==> config.mk <==
export PLATFORM = asap7
export DESIGN_NAME = sum_stage
export DESIGN_NICKNAME = d
export VERILOG_FILES = /design/src/rtl/sum_stage.sv
export SDC_FILE = /design/constraint.sdc
export NUM_CORES = 1
export LEC_CHECK = 0
export BUFFER_PORTS_ARGS = -buffer_cell BUFx2_ASAP7_75t_R
export CORE_MARGIN = 2
export CORE_UTILIZATION = 50
export CORNER = TC
export CTS_CLUSTER_SIZE = 24
export DETAILED_ROUTE_END_ITERATION = 8
export GPL_TIMING_DRIVEN = 0
export PLACE_DENSITY = 0.77
export SYNTH_ARGS = -nofsm -noshare
export SYNTH_HDL_FRONTEND = slang
export SYNTH_SLANG_ARGS = --single-unit
==> constraint.sdc <==
# times in ps, capacitances in fF
create_clock -name clk -period 250 [get_ports clk]
set_clock_uncertainty 15 [all_clocks]
set_input_delay 12.5 -clock clk [delete_from_list [all_inputs] [get_ports clk]]
set_output_delay 12.5 -clock clk [all_outputs]
set_load 5 [all_outputs]
==> src/rtl/sum_stage.sv <==
// sum_stage: two-stage registered 4-bit lookahead sum with valid/ready handshake.
// Optional modulo correction enabled by defining SUM_STAGE_MOD_CORRECT_EN.
module sum_stage #(
    parameter int MOD = 15
) (
    input  logic       clk,
    input  logic       rst,
    input  logic       in_valid,
    output logic       in_ready,
    input  logic [3:0] H,
    input  logic [3:0] G,
    input  logic [3:0] P,
    input  logic       cin,
    output logic       out_valid,
    input  logic       out_ready,
    output logic [3:0] S,
    output logic       cout
);
    if (MOD < 2 || MOD > 16) begin : g_bad_mod
        $error("sum_stage: MOD must be within 2..16");
    end
    logic       v1, v2, adv2;
    logic [4:0] cy, c1_q;
    logic [3:0] h1_q, s_nx;
    logic       co_nx;
    logic [4:0] x;
    assign adv2      = !v2 || out_ready;
    assign in_ready  = !rst && (!v1 || adv2);
    assign out_valid = v2;
    // lookahead carries c0..c4 from the incoming bundle
    always_comb begin
        cy[0] = cin;
        for (int i = 0; i < 4; i++) cy[i+1] = G[i] | (P[i] & cy[i]);
    end
    // stage-2 result from the stage-1 carries and half-sums
    always_comb begin
        x = {c1_q[4], h1_q ^ c1_q[3:0]};
`ifdef SUM_STAGE_MOD_CORRECT_EN
        s_nx  = x >= 5'(MOD) ? 4'(x - 5'(MOD)) : x[3:0];
        co_nx = 1'b0;
`else
        s_nx  = x[3:0];
        co_nx = x[4];
`endif
    end
    // pipeline registers: stage 1 loads on input transfer, stage 2 advances when free or drained
    always_ff @(posedge clk) begin
        if (rst) begin
            v1   <= 1'b0;
            v2   <= 1'b0;
            c1_q <= '0;
            h1_q <= '0;
            S    <= '0;
            cout <= 1'b0;
        end else begin
            if (in_valid && in_ready) begin
                v1   <= 1'b1;
                c1_q <= cy;
                h1_q <= H;
            end else if (adv2) begin
                v1 <= 1'b0;
            end
            if (adv2) begin
                v2 <= v1;
                if (v1) begin
                    S    <= s_nx;
                    cout <= co_nx;
                end
            end
        end
    end
endmodule

==> results.py, run 1 <==
metrics = {
    "run_status": {
        "status": "complete, no violations",
    },
    "timing": {
        "setup_violations": 0,
        "worst_pin_slew_ps": 63.8,
        "rsz0062_at_grt": "no",
        "max-slew-margin-rel": 0.801,
        "maxSlewViolCount": 0,
        "fin_setup_tns_ps": 0,
        "layout_min_cycle_time_ps": 238,
        "post-route-period-util": 0.953,
        "finalHoldViolations": 0,
        "clock.fmax_mhz": 4200,
    },
    "clock_tree": {
        "clkTransAtPathRegs_ps": 28,
        "cts_tree": "built",
        "ctsLongestPathBuffers": 2,
        "ctsRootBufferMaster": "BUFx2",
        "cts_buffers": 3,
        "htreeDepth": 1,
        "clk_latency_ps": 43,
        "clock-sinks": 16,
        "cts_setup_buffers": 0,
    },
    "logic_synthesis": {
        "synth_warnings": 1,
        "yosys.area.top_type_share": 0.406,
        "synth_area_per_cell_um2": 0.138,
        "synth.largest_area_cell": "DFFHQNx1",
        "synth-seq-cells": 16,
        "netlist_area_um2": 11.5,
        "syn_nets": 100,
        "ys.flop_type": "DFFHQNx1",
        "yosys.cell_types.count": 20,
        "synthCells": 83,
        "yosysSeqAreaShare": 0.406,
        "synth_area_leaders": "DFFHQNx1, OA211x2, INVx1",
        "async_reset_ff_frac": 0,
    },
    "critical_path": {
        "crit_buf_inv": 3,
        "path_cells": "BUFx6f > NOR3x2 > BUFx6f > NOR2x1 > BUFx2",
        "rr_startpoint": "v1$_SDFFE_PP0P_",
        "timing.rr.end": "c1_q[2]$_SDFFE_PP0P_",
        "max_stage_delay_ps": 57,
        "r2r_cells": 6,
        "worstPathArrival_ps": 211,
        "cp-start-kind": "register",
        "cp-startpoint": "v1$_SDFFE_PP0P_",
        "cp-end-kind": "primary output",
        "critPathSlowestCell": "DFFHQNx1",
        "cp.required_ps": 223,
        "critPathTopFamily": "buffers and inverters",
        "r2r_slack_ps": 38,
        "path_class": "register to primary output",
        "cp-endpoint": "in_ready",
        "crit_fanout": 10,
        "crit_cells": 5,
        "path_common_cell": "BUFx6f",
    },
    "global_route": {
        "grt_use_m4": 0.0285,
        "grt_pass1_wl_um": 393,
        "grt_usage": 0.0384,
        "busiest_layer": "M3",
        "use_m2": 0.0725,
        "overflow": 0,
        "grt_max_degree": 11,
        "first_global_vias": 891,
        "m3_usage": 0.0732,
    },
    "flow_run": {
        "maxCapViolCount": 0,
    },
    "cells_and_area": {
        "antenna_cells": 0,
        "drive_gt1_frac": 0.595,
        "final_common_cell": "BUFx2",
        "syn2layout_area_growth_pct": 36.0,
        "stdcell_area_um2": 15.6,
        "fin_nets": 145,
        "final_cell_mix": "BUFx2, DFFHQNx1, INVx1",
    },
    "power": {
        "ir_worst_vdd_uv": 3960,
        "leakagePower_nw": 13.1,
        "p_per_area_nw_per_um2": 10300,
    },
    "place": {
        "gp_congestion": 0.516,
        "detailed_place_hpwl_um": 179,
        "dpl_cell_area_um2": 14.1,
        "portBuffers": 22,
    },
    "drt": {
        "drc": 0,
        "postRouteAntennaNets": 0,
        "drtIter0Drc": 22,
        "vias": 883,
        "routed_wl_um": 232,
        "avgViaCountPerCell": 5.52,
        "route.m3.wl_um": 102,
        "dr.pass1.iters": 2,
        "wirelength_m2_um": 92,
        "wl_per_cell_um": 1.45,
        "wl_m4_um": 30,
    },
    "die": {
        "dieArea_um2": 77.3,
        "io_pins": 24,
        "num_rows": 17,
        "die_w_um": 8.79,
        "start_util": 0.533,
        "core_um2": 21.6,
        "fp.dieH_um": 8.79,
    },
    "min_path": {
        "hold_path.class": "input pin to register",
    },
}
[layout make-up]
class,instances,area [um^2]
multi-input combinational,46,5.54
inverter,17,0.773
clock buffer,3,0.219
timing repair buffer,40,2.92
fill,114,5.93
sequential,16,4.68
tap,34,0.991
buffer,4,0.510
[metrics by stage]
| stage | hold slack [ps] | instances | total power [mW] | util | setup WS, ps |
|---|---|---|---|---|---|
| 2_1_floorplan | 5.70 | 83 | 0.114 | - | 48.3 |
| 3_3_place_gp | 12.6 | 139 | 0.124 | 0.653 | 39.6 |
| 3_5_place_dp | 12.5 | 139 | 0.124 | 0.653 | 37.3 |
| 4_1_cts | 1.28 | 160 | 0.161 | 0.724 | 6.71 |
| 5_1_grt | 0.599 | 160 | 0.166 | 0.725 | 3.23 |
| 6_report | 1.99 | 160 | 0.161 | 0.725 | 11.8 |
[worst min path at each step]
| stage | to | slack (ps) | depth (start not counted) | from |
|---|---|---|---|---|
| 2_1_floorplan | c1_q[0]$_SDFFE_PP0P_ | 6 | 1 | cin |
| 3_3_place_gp | c1_q[2]$_SDFFE_PP0P_ | 13 | 2 | rst |
| 3_5_place_dp | c1_q[2]$_SDFFE_PP0P_ | 12 | 2 | rst |
| 4_1_cts | c1_q[4]$_SDFFE_PP0P_ | 1 | 3 | P[2] |
| 5_1_grt | c1_q[4]$_SDFFE_PP0P_ | 0.6 | 3 | P[2] |
| 6_report | c1_q[4]$_SDFFE_PP0P_ | 2 | 3 | P[2] |
[power by group]
| part | switching [mW] | total (mW) | internal [mW] |
|---|---|---|---|
| sequential | 0.00304 | 0.0847 | 0.0817 |
| combinational | 0.0186 | 0.0413 | 0.0226 |
| clock | 0.0223 | 0.0348 | 0.0125 |
| total | 0.0440 | 0.161 | 0.117 |
[Yosys cell counts, types with 2 or more instances]
master	instances
OA211x2	13
BUFx6f	3
NOR2x1	3
DFFHQNx1	16
OA31x2	2
AO21x1	7
INVx2	2
OR4x1	2
XOR2x2	4
OA21x2	3
OR3x1	5
INVx1	15
[metal layers]
layer  up-vias  share of wire
M1         372              -
M2         467           0.40
M3          36           0.44
M4           8           0.13
M5           0          0.030
M6           0              0
M7           -              0
[worst reg2reg max path: stages, from the launching register on]
cell and delay [ps]:
DFFHQNx1 58, BUFx6f 25, NOR3x2 19, BUFx6f 26
OA31x2 26, AOI211x1 14, BUFx2 22
[registers in the layout, indices dropped and copies added, names as in the netlist]
| name | count |
|---|---|
| cout | 1 |
| out_valid | 1 |
| v1 | 1 |
| h1_q | 4 |
| S | 4 |
| c1_q | 5 |
[cell families (layout without fill, tap and decap cells)]
kind of cell,Yosys count,after routing,synth area share
buffers and inverters,21,64,0.112
and+or+nand+nor,13,13,0.126
xor gates and xnor gates,4,4,0.0558
AOI/OAI and AO/OA,29,29,0.301
DFF,16,16,0.406
[timing repair]
item / 4_1_cts / 5_1_grt
hold buffers: 18 / 0
hold endpoints to repair: 9 / 0
setup endpoints to repair: 0 / 1
resized for setup: 0 / 1
Power figures use the tool's default switching activity.
==> run 2: changes to the inputs <==
CELL_PAD_IN_SITES_DETAIL_PLACEMENT = 1   (was unset)
CELL_PAD_IN_SITES_GLOBAL_PLACEMENT = 2   (was unset)
CORE_UTILIZATION = 33   (was 50)
PLACE_DENSITY = unset   (was 0.77)
PLACE_DENSITY_LB_ADDON = 0.1   (was unset)
==> run 2 against run 1 <==
Register-to-register slack worse by 13 ps. Total power is 6.6% higher. Critical path type unchanged. Routed wire length is 9.9% higher. Highest routed layer unchanged. Utilization is 23 points lower. Clock power is 29% higher.
==> results.py, run 2 (same netlist as run 1, synthesis figures left out) <==
metrics = {
    "global_route": {
        "first_global_vias": 924,
        "overflow": 0,
        "grt_pass1_wl_um": 424,
        "grt_usage": 0.0338,
        "grt_max_degree": 11,
    },
    "cells_and_area": {
        "stdcell_area_um2": 16.3,
        "syn2layout_area_growth_pct": 41.9,
        "top_regs": "c1_q x5, S x4, h1_q x4",
        "drive_gt1_frac": 0.611,
        "final_common_cell": "BUFx2",
        "final_cell_mix": "BUFx2, DFFHQNx1, INVx1",
        "final_core_util": 0.493,
        "fin_nets": 149,
        "largest_reg_flops": 5,
        "top_register": "c1_q",
        "antenna_cells": 0,
        "fill_cells": 240,
        "instances_no_fill": 173,
    },
    "die": {
        "num_rows": 21,
        "io_pins": 24,
        "core_um2": 33.1,
        "start_util": 0.347,
        "dieArea_um2": 98.0,
        "fp.dieH_um": 9.90,
        "die_w_um": 9.90,
    },
    "drt": {
        "avgViaCountPerCell": 5.27,
        "dr.pass1.iters": 2,
        "postRouteAntennaNets": 0,
        "drtIter0Drc": 15,
        "wl_per_cell_um": 1.47,
        "routed_wl_um": 255,
        "drc": 0,
        "vias": 911,
    },
    "place": {
        "detailed_place_hpwl_um": 187,
        "post-place-ws_ps": 35.8,
        "dpl_cell_area_um2": 14.3,
        "gp_congestion": 0.467,
        "dp_cells": 147,
        "portBuffers": 22,
    },
    "critical_path": {
        "path_class": "register to primary output",
        "cp.required_ps": 223,
        "path_cells": "BUFx6f > NOR3x2 > BUFx6f > NOR2x1 > BUFx2",
        "max_stage_delay_ps": 57,
        "cp-start-kind": "register",
        "cp-end-kind": "primary output",
        "crit_buf_inv": 3,
        "critPathSlowestCell": "DFFHQNx1",
        "critPathTopFamily": "buffers and inverters",
        "worstPathArrival_ps": 207,
        "path_common_cell": "BUFx6f",
        "crit_fanout": 9,
    },
    "timing": {
        "clock.fmax_mhz": 4260,
        "rsz0062_at_grt": "no",
        "post-route-period-util": 0.938,
        "max-slew-margin-rel": 0.797,
        "worst_pin_slew_ps": 64.8,
        "finalHoldViolations": 0,
        "layout_min_cycle_time_ps": 235,
        "setup_ws_ps": 15.4,
        "fin_setup_tns_ps": 0,
        "maxSlewViolCount": 0,
        "setup_violations": 0,
    },
    "power": {
        "combinationalPowerShare": 0.245,
        "p_per_area_nw_per_um2": 10500,
        "p_sw_mw": 0.0469,
        "p_int_mw": 0.125,
        "ir_worst_vdd_uv": 4740,
        "p_clk_frac": 0.261,
        "leakagePower_nw": 13.7,
        "p_sw_frac": 0.273,
        "pwr-share-seq": 0.494,
    },
    "run_status": {
        "status": "complete, no violations",
    },
    "clock_tree": {
        "clk_latency_ps": 45,
        "ctsRootBufferMaster": "BUFx2",
        "cts_tree": "built",
        "clock-sinks": 16,
        "clkTransAtPathRegs_ps": 30,
        "cts_buffers": 3,
        "htreeDepth": 1,
        "ctsLongestPathBuffers": 2,
    },
    "flow_run": {
        "maxCapViolCount": 0,
    },
    "min_path": {
        "hold_path.class": "input pin to register",
    },
}
run 2: per-stage QoR:
stage          power (mW)  hold slack [ps]
6_report            0.171             3.17
5_1_grt             0.177            0.603
4_1_cts             0.173            0.937
3_5_place_dp        0.124             13.0
3_3_place_gp        0.124             12.8
2_1_floorplan       0.114             5.70
run 2: layout make-up:
type | count | area (um^2) | area share
tap | 42 | 1.22 | 0.0751
clock buffer | 4 | 0.335 | 0.0206
buffer | 4 | 0.510 | 0.0313
multi-input combinational | 46 | 5.54 | 0.340
sequential | 16 | 4.68 | 0.287
inverter | 17 | 0.773 | 0.0474
timing repair buffer | 44 | 3.24 | 0.199
run 2: repair_timing:
action / in CTS / in global routing
gates resized for setup: 0 / 1
setup endpoints to repair: 0 / 1
setup buffers: 0 / 2
endpoints found under the hold margin: 9 / 0
hold buffers: 20 / 0
run 2: per-layer routing:
| metal | global-route usage | vias up | wire length, um | share of wire |
|---|---|---|---|---|
| M1 | - | 381 | - | - |
| M2 | 0.0613 | 485 | 97 | 0.38 |
| M3 | 0.0621 | 33 | 114 | 0.45 |
| M4 | 0.0197 | 12 | 26 | 0.10 |
| M5 | 0.0246 | 0 | 17 | 0.067 |
| M6 | 0 | 0 | 0 | 0 |
| M7 | 0 | - | 0 | 0 |
run 2: worst register-to-register path, delay by kind of cell (launching register included):
family	cells	stage delay, ps
buffers and inverters	4	88
flip-flops	1	58
AO/OA/AOI/OAI	2	38
AND/OR/NAND/NOR	1	19
run 2: power groups by stage:
stage / Clock [mW] / Combinational, mW / Sequential (mW)
finish: 0.0448 / 0.0420 / 0.0847
global route: 0.0482 / 0.0443 / 0.0850
CTS: 0.0461 / 0.0421 / 0.0846
detailed placement: 0 / 0.0365 / 0.0878
global placement: 0 / 0.0363 / 0.0877
floorplan: 0 / 0.0269 / 0.0874
run 2: worst paths after layout:
check        cells past startpoint  slack, ps                endpoint              start
min                              3          3  out_valid$_SDFFE_PP0P_          out_ready
max reg2reg                      7         25    c1_q[2]$_SDFFE_PP0P_    v1$_SDFFE_PP0P_
min reg2reg                      2         60       S[1]$_SDFFE_PP0P_  S[1]$_SDFFE_PP0P_
max                              5         15                in_ready    v1$_SDFFE_PP0P_
